[config.mk]
export PLATFORM = asap7
export DESIGN_NAME = req_join_ctrl
export DESIGN_NICKNAME = d
export VERILOG_FILES = /design/src/rtl/req_join_ctrl.sv
export SDC_FILE = /design/constraint.sdc
export NUM_CORES = 1
export LEC_CHECK = 0
export BUFFER_PORTS_ARGS = -buffer_cell BUFx2_ASAP7_75t_R
export CAP_MARGIN = 10
export CORE_AREA = 0.5 0.5 4.6 4.8
export CORNER = TC
export CTS_BUF_LIST = BUFx2_ASAP7_75t_R BUFx4_ASAP7_75t_R BUFx8_ASAP7_75t_R
export DETAILED_ROUTE_END_ITERATION = 16
export DIE_AREA = 0 0 5.1 5.3
export PLACE_DENSITY = 0.76
export SETUP_SLACK_MARGIN = 10.0
export SLEW_MARGIN = 20
export SYNTH_ARGS = -nofsm -noshare
export SYNTH_HDL_FRONTEND = slang
export SYNTH_SLANG_ARGS = --single-unit
[constraint.sdc]
# times in ps, capacitances in fF
create_clock -name clk -period 254 [get_ports clk]
set_input_delay 0 -clock clk [delete_from_list [all_inputs] [get_ports clk]]
set_output_delay 0 -clock clk [all_outputs]
set_load 3 [all_outputs]
[src/rtl/req_join_ctrl.sv]
// Four-phase request join: collects reqNumber requests, fires one joined fin, then drains acks.
// Optional COLLECT timeout abort enabled by defining REQ_JOIN_TIMEOUT_EN.
module req_join_ctrl #(
    parameter int reqNumber      = 3,
    parameter int TIMEOUT_CYCLES = 255
) (
    input  logic                               clk,
    input  logic                               rst,
    input  logic [reqNumber-1:0]               reqs,
    output logic [reqNumber-1:0]               acks,
    output logic                               fin,
    input  logic                               finAck,
    output logic [$clog2(reqNumber+1)-1:0]     pendingCount,
    output logic                               err
);

    localparam int PW = $clog2(reqNumber + 1);

    if (reqNumber < 1 || reqNumber > 16) begin : g_bad_req_number
        $error("req_join_ctrl: reqNumber out of range 1..16");
    end
    if (TIMEOUT_CYCLES < 1 || TIMEOUT_CYCLES > 65535) begin : g_bad_timeout
        $error("req_join_ctrl: TIMEOUT_CYCLES out of range 1..65535");
    end

    typedef enum logic [1:0] {
        COLLECT = 2'd0,
        FIRE    = 2'd1,
        DRAIN   = 2'd2
    } state_e;

    state_e               state_q, state_d;
    logic [reqNumber-1:0] captured_q, captured_d;
    logic [reqNumber-1:0] acks_q, acks_d;
    logic                 fin_q, fin_d;
    logic [PW-1:0]        pcount_q, pcount_d;
    logic                 err_q, err_d;
    logic                 tmo_hit;
    logic [reqNumber-1:0] merged;

`ifdef REQ_JOIN_TIMEOUT_EN
    localparam int TW = $clog2(TIMEOUT_CYCLES + 1);
    logic [TW-1:0] tmo_cnt_q, tmo_cnt_d;

    // Counts only while a transaction is partially collected; completion wins over timeout.
    always_comb begin
        tmo_cnt_d = '0;
        tmo_hit   = 1'b0;
        if (state_q == COLLECT && captured_q != '0 && !(&merged)) begin
            tmo_cnt_d = tmo_cnt_q + TW'(1);
            tmo_hit   = (tmo_cnt_q == TW'(TIMEOUT_CYCLES - 1));
        end
    end

    always_ff @(posedge clk) begin
        if (rst) tmo_cnt_q <= '0;
        else     tmo_cnt_q <= tmo_cnt_d;
    end
`else
    assign tmo_hit = 1'b0;
`endif

    assign merged = captured_q | reqs;

    always_comb begin
        state_d    = state_q;
        captured_d = captured_q;
        acks_d     = acks_q;
        fin_d      = fin_q;
        err_d      = 1'b0;
        case (state_q)
            COLLECT: begin
                captured_d = merged;
                acks_d     = '0;
                fin_d      = 1'b0;
                if (&merged) begin
                    state_d = FIRE;
                    fin_d   = 1'b1;
                end else if (tmo_hit) begin
                    // Abort: acknowledge whoever arrived, never fire.
                    state_d = DRAIN;
                    acks_d  = merged;
                    err_d   = 1'b1;
                end
            end
            FIRE: begin
                if (finAck) begin
                    state_d = DRAIN;
                    fin_d   = 1'b0;
                    acks_d  = '1;
                end
            end
            DRAIN: begin
                // AND-only update: a re-raised request cannot be re-captured here.
                captured_d = captured_q & reqs;
                acks_d     = acks_q & reqs;
                fin_d      = 1'b0;
                if (captured_d == '0 && !finAck) state_d = COLLECT;
            end
            default: begin
                state_d    = COLLECT;
                captured_d = '0;
                acks_d     = '0;
                fin_d      = 1'b0;
            end
        endcase
    end

    always_comb begin
        pcount_d = '0;
        for (int i = 0; i < reqNumber; i++) pcount_d = pcount_d + PW'(captured_d[i]);
    end

    always_ff @(posedge clk) begin
        if (rst) begin
            state_q    <= COLLECT;
            captured_q <= '0;
            acks_q     <= '0;
            fin_q      <= 1'b0;
            pcount_q   <= '0;
            err_q      <= 1'b0;
        end else begin
            state_q    <= state_d;
            captured_q <= captured_d;
            acks_q     <= acks_d;
            fin_q      <= fin_d;
            pcount_q   <= pcount_d;
            err_q      <= err_d;
        end
    end

    assign acks         = acks_q;
    assign fin          = fin_q;
    assign pendingCount = pcount_q;
    assign err          = err_q;

endmodule

### Yosys cells after proc, flatten, opt, wreduce, memory -nomap -nowiden

Cells that the tools add are included.

* RAM bits: 0
* bits in registers: 11
* latch bits: 0
* input port bits: 6
* ROM bits: 0
* memories: 0

* $lt $le $gt $ge: 0
* eq/ne operators: 5
* multiply operators: 0
* shift-type cells: 0
* add/subtract/negate cells: 2
* divide/modulo/power cells: 0
* multiplexer cells: 10
* reduce and logical (&&, ||, !) cells: 6
* bitwise operators: 3

Operators with widths (number)
* $pmux 3 s3: 1
* $and 3x3->3: 2
* $mux 2: 3
* $ne 2x2->1 const B: 3
* $pmux 2 s3: 1
* $pmux 3 s2: 1
* $reduce_and 3->1: 2
* $logic_not 3->1: 1
* $mux 3: 1
* $or 3x3->3: 1
* $add 1x1->2: 1
* $add 2x1->2: 1
* $eq 2x1->1 const B: 1
* $eq 2x2->1 const B: 1
* $logic_not 2->1: 1
* $mux 1: 2
* $pmux 1 s2: 1
* $logic_and 1x1->1: 1
* $logic_not 1->1: 1

### Longest topological paths before layout

Gate-level depths: netlist of the first run.

* depth after elaboration: 5
* depth in mapped cells: 4

### Worst setup path after synthesis of the first run

Ideal clock, no wire load.

* path kind: reg-to-reg
* start point: reg state_q[0]
* end point: reg pcount_q[0] (netlist: pendingCount[0])
* arrival: 191.3 ps
* setup slack: 42.2 ps
* period minus slack after synthesis: 211.8 ps
* stages on the path, launching flop included: 5
* data required time: 233.5 ps
* buffers on the path: 0
* setup time: 20.5 ps
* path through: DFFHQNx1 -> AND2x2 -> MAJx2 -> FAx1 -> NOR2x1

* word-level cells in the longest chain between the ends: 4
* elaborated cells between the ends (all ways): 6
* classes of those cells: add/sub: 2; eq/ne: 2; mux: 1; reduce/logical: 1

Ends and longest elaborated chain
* start: declaration: line 32 `state_e state_q, state_d;`
* start signal: assignment: line 123 `state_q <= state_d;`
* $eq 2x2->1, or another cell as far along: line 71 `case (state_q)`
* $pmux 3 s3 (*): line 71
* net captured_d[1]: line 33 `logic [reqNumber-1:0] captured_q, captured_d;`
* $add 1x1->2 (*): line 111 `for (int i = 0; i < reqNumber; i++) pcount_d = pcount_d + PW'(captured_d[i]);`
* $add 2x1->2 (*): line 111
* end signal: assignment: line 127 `pcount_q <= pcount_d;`
* end: declaration: line 36 `logic [PW-1:0] pcount_q, pcount_d;`

Mark *: on every way through the listed nets, which the timed path passes. The rest lies on a longest branch.
A chain may end at the register's enable or synchronous reset.

### Worst setup path in the final report of the first run

Ends and elaborated chain as after synthesis.

==> metrics.md, run 1 <==
| Metric | Value |
|---|---|
| Commonest non-fill, non-tap cell in the layout | `BUFx2` |
| Die ar. | `27.0 um^2` |
| Vias per cell | `around 5.1` |
| Total track usage | `between 6 and 7%` |
| Post-route clock period utilization | `between 80 and 90%` |
| Hold path cells | `4` |
| 1st-iter DRT viols | `0` |
| Clock Tree Buf Depth | `2` |
| Achievable frequency | `around 4600 MHz` |
| Worst VDD drop | `approximately 2.8 mV` |
| Mapped Cells | `between 50 and 60` |
| Maxcap violations | `0` |
| RSZ-0062 raised after global routing | `no` |
| Worst endpoint required time | `about 280 ps` |
| Slowest stage delay, CP | `between 70 and 80 ps` |
| DRC | `0` |
| First-pass GRT wire length | `202 um` |
| Drt pass-1 iters | `1` |
| GRT M4 Usage | `roughly 1.2%` |
| Placeable Area | `~16 um^2` |
| Vias | `537` |
| Critical Path Slowest Stage Cell | `DFFHQNx1` |
| Clock power share | `a little over a quarter` |
| Root Buffer | `BUFx2` |
| Arrival time worst endpoint | `246 ps` |
| PnR worst setup slack | `37.8 ps` |
| Final Hold Viols | `0` |
| # rows | `15` |
| Antenna Cells | `0` |
| Vias in the first global route | `~520` |
| Post-CTS sizing | `0` |
| # port buffers | `11` |
| Initial core utilization | `46.8%` |
| Min-delay worst type | `input pin to flop` |
| # nets final | `83` |
| Final Util | `approximately 59%` |
| Main flop type after synthesis | `DFFHQNx1` |
| Remaining antenna violation count | `0` |
| Seq. cell area | `3.21 um^2` |
| M3 Use GR | `10.5%` |
| Fraction of layout cells with a size suffix above 1 | `56.0%` |
| Critical path endpoint category | `flop` |
| Sw Share | `between 20% and 30%` |
| Placed Area | `between 9 and 10 um^2` |
| Mapped cell area | `approximately 7.7 um^2` |
| Place WS | `between 30 and 40 ps` |
| Asr flop ratio synth | `0%` |
| GRT busiest layer | `M2` |
| IO Pins | `13` |
| Syn nets | `66` |
| Yosys cell types | `17` |
| Worst-Skew Late Latency | `40 ps` |
| Worst slew pin tran | `roughly 73 ps` |
| Fillers | `103` |
| Post-synthesis register bit count | `11` |
| Clock Sinks | `11` |
| CTS tree | `built` |
| Static Leak | `between 8 and 9 nW` |
| M2 Resource Use GR | `15.8%` |
| Die Height | `approximately 5.3 um` |
| Crit Path Max Fanout | `7` |
| Detail Placement HPWL | `87.4 um` |
| Area delta synth->final | `26.6%` |
| Wire per inst | `1.13 um` |
| Crit Path Category | `flop to flop` |
| Flop pwr share | `approximately half` |
| Total negative slack | `0 ps` |
| Yosys warns | `1` |
| Total CTS buffers | `3` |
| Worst Clk Skew | `between 2 and 2.5 ps` |
| CP Cell Sequence | `AND2x2 > MAJx2 > FAx1 > NOR2x1` |
| Post-route cell area | `9.71 um^2` |
| Fin. max-slew vios | `0` |
| H-tree Lvls | `1` |
| Gr ovfl total | `0` |
| Area of the multi-input gates | `around 3.8 um^2` |
| PD cells | `12,900 nW/um^2` |
| Final min period | `around 220 ps` |
| Reg2Reg Depth | `4` |
| Placed cell count | `between 90 and 100` |
| Slew HR | `roughly 77%` |
| WP depth | `4` |
| Sequential cell area fraction in the yosys report | `between 40% and 50%` |
| Gate power share | `around 25%` |
| Total Power | `around 0.13 mW` |
| Status | `completed` |
| P_int | `0.0901 mW` |
| Most frequent cells in the layout | `17 x BUFx2, 11 x DFFHQNx1, 9 x INVx1, 9 x OA21x2` |
| Syn Area/Cell | `0.130 um^2` |
| WHS | `around 1.5 ps` |
| GPL Wtd Cong | `approximately 0.50` |
| CTS clk-pin slew, worst paths | `20 ps` |
| WP buf/inv | `0` |
| Setup violations, final | `0` |
| Psw | `0.0355 mW` |
| Critical Path Start Type | `flop` |
| CP delay by family, top | `adder cells` |
| Largest net degree at the start of global routing | `10` |
| Non-filler cells, final | `105` |
| Die W | `5.10 um` |
| Final WL | `roughly 120 um` |
[repair_timing]
action,CTS,global route
hold buffers,2,0
hold endpoints to repair,2,0
setup buffers,0,0
[synth_stat cells (2+ instances only)]
cell / number / area [um^2]
DFFHQNx1: 11 / 3.21
INVx1: 9 / 0.394
OA21x2: 9 / 0.919
AND2x2: 4 / 0.350
AND3x1: 4 / 0.350
NOR2x1: 4 / 0.350
AND2x4: 3 / 0.437
INVx2: 3 / 0.175
MAJx2: 3 / 0.394
OA211x2: 2 / 0.233
[worst min-delay path: cells and delay by family]
family	cells	cell delay [ps]
simple gates	1	8
buf+inv	3	48
[layer usage]
metal	vias up	part of all wire (%)	wire (um)
M5	0	6.7	8
M6	0	0	0
M1	218	-	-
M7	-	0	0
M3	19	49	58
M2	287	38	45
M4	13	5.0	6
[area by class of cell]
class | instances | area share, %
Tie cell | 1 | 0.450
Inverter | 12 | 5.86
Sequential cell | 11 | 33.0
Tap cell | 30 | 9.01
Multi-Input combinational cell | 34 | 38.9
Clock buffer | 4 | 3.00
Timing Repair Buffer | 13 | 9.76
[state kept, by name, summed over array words and instances (netlist names)]
register      count
acks              3
captured_q        3
pendingCount      2
state_q           2
fin               1
[power by group through the flow]
stage | clock [mW] | combinational [mW] | sequential (mW)
2_1_floorplan | 0 | 0.0251 | 0.0624
3_3_place_gp | 0 | 0.0311 | 0.0627
3_5_place_dp | 0 | 0.0314 | 0.0628
4_1_cts | 0.0333 | 0.0321 | 0.0608
5_1_grt | 0.0354 | 0.0334 | 0.0609
6_report | 0.0329 | 0.0319 | 0.0608
[cell families after synthesis]
group	after synthesis	share of synthesized area [%]
AOI/OAI and AO/OA	14	20.9
DFF	11	41.8
buffers and inverters	13	8.37
other	1	0.570
and+or+nand+nor	16	20.5
adders and majority gates	4	7.79
[path summary, 6_finish.rpt]
| path | end | slack [ps] | from |
|---|---|---|---|
| hold reg to reg | acks[0]$_SDFFE_PP0P_ | 86 | acks[0]$_SDFFE_PP0P_ |
| setup / recovery | pendingCount[0]$_SDFF_PP0_ | 38 | state_q[0]$_SDFFE_PP0P_ |
| setup reg to reg | pendingCount[0]$_SDFF_PP0_ | 38 | state_q[0]$_SDFFE_PP0P_ |
| hold / removal | pendingCount[0]$_SDFF_PP0_ | 2 | rst |
No activity file was read; power rests on OpenSTA's default activity.
==> inputs of run 2 (changes only) <==
CORE_AREA = 1 1 5.1 5.3   (was 0.5 0.5 4.6 4.8)
DIE_AREA = 0 0 6.1 6.3   (was 0 0 5.1 5.3)
clock period = 280 ps   (was 254 ps; I/O delays follow)
==> run 2 against run 1 <==
  * Utilization up 0.44 points
  * Clock skew down 0.060 ps
  * Combinational power shrank 8.5%
  * Non-clock buffer count is 1 higher
  * Global-route usage fell by 2.2 points
  * Sequential power fell by 9.4%
  * Clock power shrank 9.7%
  * First-iteration DRC count unchanged
  * Register-to-register slack improved by 22 ps
  * Largest power group unchanged
==> metrics.md, run 2 (same netlist as run 1, synthesis figures left out) <==
| Metric | Value |
|---|---|
| Vias in the first global route | `523 (+0.19%)` |
| Fraction of layout cells with a size suffix above 1 | `56.6% (+0.58 points)` |
| Placed Area | `9.27 um^2 (unchanged)` |
| Initial core utilization | `46.8% (unchanged)` |
| R2R Setup Slk | `60 ps (+22 ps)` |
| Crit path from | `state_q[0]$_SDFFE_PP0P_` |
| Post-CTS sizing | `0 (unchanged)` |
| Final WL | `120 um (+0.84%)` |
| CTS tree | `built` |
| Remaining antenna violation count | `0 (unchanged)` |
| # nets final | `84 (+1.2%)` |
| Slew HR | `78.1% (+1.1 points)` |
| Crit Path Max Fanout | `7 (unchanged)` |
| RSZ-0062 raised after global routing | `no` |
| Critical path endpoint category | `flop` |
| # port buffers | `11 (unchanged)` |
| FF-to-FF Start | `state_q[0]$_SDFFE_PP0P_` |
| PnR worst setup slack | `59.7 ps (+21.9 ps)` |
| Worst VDD drop | `4.00 mV (+46%)` |
| Worst Clk Skew | `2.37 ps (-0.0604 ps)` |
| Post-route cell area | `9.78 um^2 (+0.75%)` |
| Most frequent cells in the layout | `18 x BUFx2, 11 x DFFHQNx1, 9 x INVx1, 9 x OA21x2` |
| Hold wc startpoint | `rst` |
| 1st-iter DRT viols | `0 (unchanged)` |
| PD cells | `11,700 nW/um^2 (-9.9%)` |
| Worst-Skew Late Latency | `40 ps (about the same)` |
| Crit Path Category | `flop to flop` |
| Vias per cell | `5.00 (-2.2%)` |
| Area delta synth->final | `27.6%` |
| Status | `completed` |
| Non-filler cells, final | `106 (+0.95%)` |
| Placeable Area | `16.4 um^2 (unchanged)` |
| Drt pass-1 iters | `1 (unchanged)` |
| Maxcap violations | `0 (unchanged)` |
| Gr ovfl total | `0 (unchanged)` |
| H-tree Lvls | `1 (unchanged)` |
| Placed cell count | `99 (unchanged)` |
| Total CTS buffers | `3 (unchanged)` |
| CTS clk-pin slew, worst paths | `21 ps (about the same)` |
| Wire per inst | `1.13 um (-0.11%)` |
| IO Pins | `13 (unchanged)` |
| Largest net degree at the start of global routing | `10 (unchanged)` |
| Die Height | `6.30 um (+19%)` |
| Clock Sinks | `11 (unchanged)` |
| Total track usage | `4.22% (-2.2 points)` |
| Fin. max-slew vios | `0 (unchanged)` |
| Detail Placement HPWL | `95.6 um (+9.4%)` |
| Clock Tree Buf Depth | `2 (unchanged)` |
| Die ar. | `38.4 um^2 (+42%)` |
| First-pass GRT wire length | `201 um (-0.50%)` |
| Post-route clock period utilization | `78.7% (-6.4 points)` |
| Vias | `530 (-1.3%)` |
| Static Leak | `8.18 nW (+0.84%)` |
| Commonest non-fill, non-tap cell in the layout | `BUFx2` |
| Worst endpoint required time | `308 ps (+24 ps)` |
| Total Power | `0.114 mW (-9.2%)` |
| DRC | `0 (unchanged)` |
| # rows | `15 (unchanged)` |
| Final min period | `220 ps (+4.11 ps)` |
| Final Hold Viols | `0 (unchanged)` |
| Total negative slack | `0 ps (unchanged)` |
| Arrival time worst endpoint | `248 ps (+2 ps)` |
| Antenna Cells | `0 (unchanged)` |
| Place WS | `57.9 ps (+25.3 ps)` |
| Achievable frequency | `4540 MHz (-1.9%)` |
| Min-delay worst type | `input pin to flop` |
| Root Buffer | `BUFx2` |
| GPL Wtd Cong | `0.490 (-1.8%)` |
| Setup violations, final | `0 (unchanged)` |
| Die W | `6.10 um (+20%)` |
| Worst slew pin tran | `69.9 ps (-3.55 ps)` |
| Critical Path Start Type | `flop` |
## run 2: metal layers
layer	share of wire, %	vias up	track usage (%)	wire [um]
M4	5.0	11	1.61	6
M1	-	220	-	-
M7	0	-	0	0
M5	8.3	0	3.48	10
M6	0	0	0	0
M2	39	278	8.26	47
M3	46	21	7.57	55
## run 2: where the power goes
group / leakage (nW) / total [mW] / switching (mW) / internal (mW)
clock network: 0.273 / 0.0297 / 0.0152 / 0.0145
logic: 5.43 / 0.0292 / 0.0143 / 0.0149
registers: 2.47 / 0.0551 / 0.00254 / 0.0526
total: 8.18 / 0.114 / 0.0321 / 0.0819
## run 2: timing repair
item	in CTS	in global routing
hold buffers	2	1
hold endpoints to repair	2	1
setup buffers	0	0
## run 2: stage by stage
stage          hold slack (ps)  util [%]
3_5_place_dp              16.9      56.5
2_1_floorplan            -4.50         -
5_1_grt                -0.0364      59.6
3_3_place_gp              16.2      56.5
6_report                  2.27      59.6
4_1_cts                  0.177      59.2
## run 2: final timing paths
kind / to / cells after the start
worst min-delay path: pendingCount[0]$_SDFF_PP0_ / 4
worst min register to register: acks[1]$_SDFFE_PP0P_ / 3
worst max-delay path: pendingCount[0]$_SDFF_PP0_ / 4
worst max register to register: pendingCount[0]$_SDFF_PP0_ / 4
## run 2: layout make-up
type	count	area, um^2
Inverter	12	0.569
Multi-Input combinational cell	34	3.78
Tie cell	1	0.0437
Fill cell	88	6.62
Sequential cell	11	3.21
Clock buffer	4	0.292
Timing Repair Buffer	14	1.02
Tap cell	30	0.875
## run 2: worst max-delay path, cell delays in order, from the launching register on
cell and delay (ps):
DFFHQNx1 75, AND2x2 35, MAJx2 33, FAx1 50, NOR2x1 16
==> inputs of run 3 (changes only) <==
PLACE_DENSITY = 0.79   (was 0.76)
clock period = 180 ps   (was 280 ps; I/O delays follow)
==> run 3 against run 2 <==
  * The run now ends with negative setup slack unresolved
  * Register-to-register slack lost 84 ps
  * Cell area rose by 8.8%
  * Critical path depth did not move
  * Critical endpoint unchanged
  * Clock skew hardly changed
  * Worst setup slack worse by 84 ps
  * Sequential cell count stayed put
  * Count of clock-buffer cells in the layout unchanged
==> metrics.md, run 3 (same netlist as run 1, synthesis figures left out) <==
| Metric | Value |
|---|---|
| Detail Placement HPWL | `94.6 um (-1.0%)` |
| Setup violations, final | `1 (+1)` |
| Fillers | `93 (+5.7%)` |
| CTS tree | `built` |
| Clock Sinks | `11 (unchanged)` |
| Status | `complete, but fails checks` |
| Wire per inst | `1.11 um (-2.4%)` |
| Total track usage | `4.62% (+0.40 points)` |
| Die Height | `6.30 um (unchanged)` |
| Vias per cell | `4.93 (-1.4%)` |
| Die W | `6.10 um (unchanged)` |
| First-pass GRT wire length | `218 um (+8.5%)` |
| Worst slew pin tran | `71.9 ps (+1.99 ps)` |
| IO Pins | `13 (unchanged)` |
| RSZ-0062 raised after global routing | `yes` |
| Min-delay worst type | `input pin to flop` |
| Largest net degree at the start of global routing | `10 (unchanged)` |
| Worst Clk Skew | `2.35 ps (-0.0169 ps)` |
| Vias in the first global route | `544 (+4.0%)` |
| Fin. max-slew vios | `0 (unchanged)` |
| Total CTS buffers | `3 (unchanged)` |
| Maxcap violations | `0 (unchanged)` |
| Remaining antenna violation count | `0 (unchanged)` |
| M2 Resource Use GR | `9.37% (+1.1 points)` |
| M3 Use GR | `7.97% (+0.41 points)` |
| WHS | `0.299 ps (-1.97 ps)` |
| H-tree Lvls | `1 (unchanged)` |
| Slowest stage delay, CP | `65 ps (-9 ps)` |
| Final WL | `126 um (+5.0%)` |
| Clock Tree Buf Depth | `2 (unchanged)` |
| Commonest non-fill, non-tap cell in the layout | `BUFx2` |
| PnR worst setup slack | `-24.0 ps (-83.7 ps)` |
| CTS clk-pin slew, worst paths | `22 ps (about the same)` |
| # nets final | `92 (+9.5%)` |
| PD cells | `17,800 nW/um^2 (+53%)` |
| Worst-Skew Late Latency | `41 ps (about the same)` |
| Antenna Cells | `0 (unchanged)` |
| Vias | `562 (+6.0%)` |
| Achievable frequency | `4900 MHz (+8.0%)` |
| Drt pass-1 iters | `1 (unchanged)` |
| Critical path endpoint category | `flop` |
| Crit Path Max Fanout | `5 (-2)` |
| # rows | `15 (unchanged)` |
| Arrival time worst endpoint | `235 ps (-13 ps)` |
| Static Leak | `9.56 nW (+17%)` |
| Root Buffer | `BUFx2` |
| Failing checks | `negative setup slack` |
| GRT M4 Usage | `2.87% (+1.3 points)` |
| Initial core utilization | `46.8% (unchanged)` |
| Fraction of layout cells with a size suffix above 1 | `61.9% (+5.3 points)` |
| Placeable Area | `16.4 um^2 (unchanged)` |
| GRT busiest layer | `M2` |
| Final Hold Viols | `0 (unchanged)` |
| Worst endpoint required time | `211 ps (-96 ps)` |
| # port buffers | `11 (unchanged)` |
| Most frequent cells in the layout | `17 x BUFx2, 11 x DFFHQNx1, 9 x INVx1, 9 x OA21x2, 9 x BUFx3` |
| Post-route clock period utilization | `113% (+35 points)` |
| Die ar. | `38.4 um^2 (unchanged)` |
| DRC | `0 (unchanged)` |
| Gr ovfl total | `0 (unchanged)` |
| Area delta synth->final | `38.8%` |
| Critical Path Slowest Stage Cell | `DFFHQNx1` |
| GPL Wtd Cong | `0.473 (-3.3%)` |
| 1st-iter DRT viols | `0 (unchanged)` |
| Crit Path Category | `flop to flop` |
| Place WS | `-26.8 ps (-84.7 ps)` |
| Final min period | `204 ps (-16.3 ps)` |
| Slew HR | `77.5% (-0.62 points)` |
| Critical Path Start Type | `flop` |
| CP Cell Sequence | `AND2x2 > MAJx2 > FAx1 > NOR2x1` |
| Worst VDD drop | `5.78 mV (+44%)` |
==> run 3: cell types whose count changed in the layout (fill, tap and decap cells not counted) <==
| cell | previous run | this run |
|---|---|---|
| AND2x4 | 3 | 4 |
| INVx4 | 0 | 1 |
| BUFx2 | 18 | 17 |
| NOR2x2 | 0 | 1 |
| NOR2x1 | 4 | 3 |
| INVx2 | 3 | 2 |
| AND2x2 | 4 | 3 |
| BUFx3 | 0 | 9 |
==> run 3: cell type report <==
| class | instances | area (um^2) | share of cell area (%) |
|---|---|---|---|
| clock buffers | 4 | 0.292 | 2.74 |
| inverters | 12 | 0.598 | 5.62 |
| multi-input cells | 34 | 3.89 | 36.6 |
| flip-flops and latches | 11 | 3.21 | 30.1 |
| well taps | 30 | 0.875 | 8.22 |
| tie cells | 1 | 0.0437 | 0.411 |
| repair buffers | 22 | 1.74 | 16.3 |
==> run 3: path summary, 6_finish.rpt <==
path	startpoint	end	slack, ps	cells after the start
max	state_q[0]$_SDFFE_PP0P_	pendingCount[0]$_SDFF_PP0_	-24	4
min	reqs[1]	acks[1]$_SDFFE_PP0P_	0.3	3
max reg2reg	state_q[0]$_SDFFE_PP0P_	pendingCount[0]$_SDFF_PP0_	-24	4
min reg2reg	acks[1]$_SDFFE_PP0P_	acks[1]$_SDFFE_PP0P_	84	3
==> run 3: metrics by stage <==
step | cells | TNS [ps] | util (%) | instance area [um^2] | power, mW
after global placement | 107 | -25.9 | 60.8 | 9.97 | 0.141
after floorplan | 59 | -33.5 | - | 7.67 | 0.123
after global routing | 114 | -38.4 | 64.9 | 10.6 | 0.194
after CTS | 114 | -23.3 | 64.8 | 10.6 | 0.189
final | 114 | -24.0 | 64.9 | 10.6 | 0.190
after detailed placement | 107 | -40.8 | 60.8 | 9.97 | 0.141
==> run 3: repair_timing <==
item | CTS | global route
setup buffers | 1 | 0
gates resized for setup | 3 | 1
hold buffers | 2 | 0
setup endpoints to repair | 6 | 9
pin swaps | 2 | 1
hold endpoints to repair | 2 | 0
==> run 3: report_power, final <==
| part | total [mW] | switching (mW) | internal [mW] |
|---|---|---|---|
| clock network | 0.0483 | 0.0257 | 0.0225 |
| registers | 0.0847 | 0.00307 | 0.0817 |
| logic | 0.0567 | 0.0259 | 0.0308 |
==> run 3: critical path, delay by kind of cell, from the launching register on <==
kind,cells,cell delay (ps)
AND/OR/NAND/NOR,2,46
adder cells (fa/ha/maj),2,82
flip-flops,1,65
==> run 3: layer usage <==
metal | routed length (um) | share of wire (%) | vias to the layer above
M7 | 0 | 0 | -
M6 | 0 | 0 | 0
M5 | 7 | 5.6 | 0
M4 | 14 | 11 | 9
M3 | 58 | 46 | 23
M2 | 46 | 37 | 293
M1 | - | - | 237
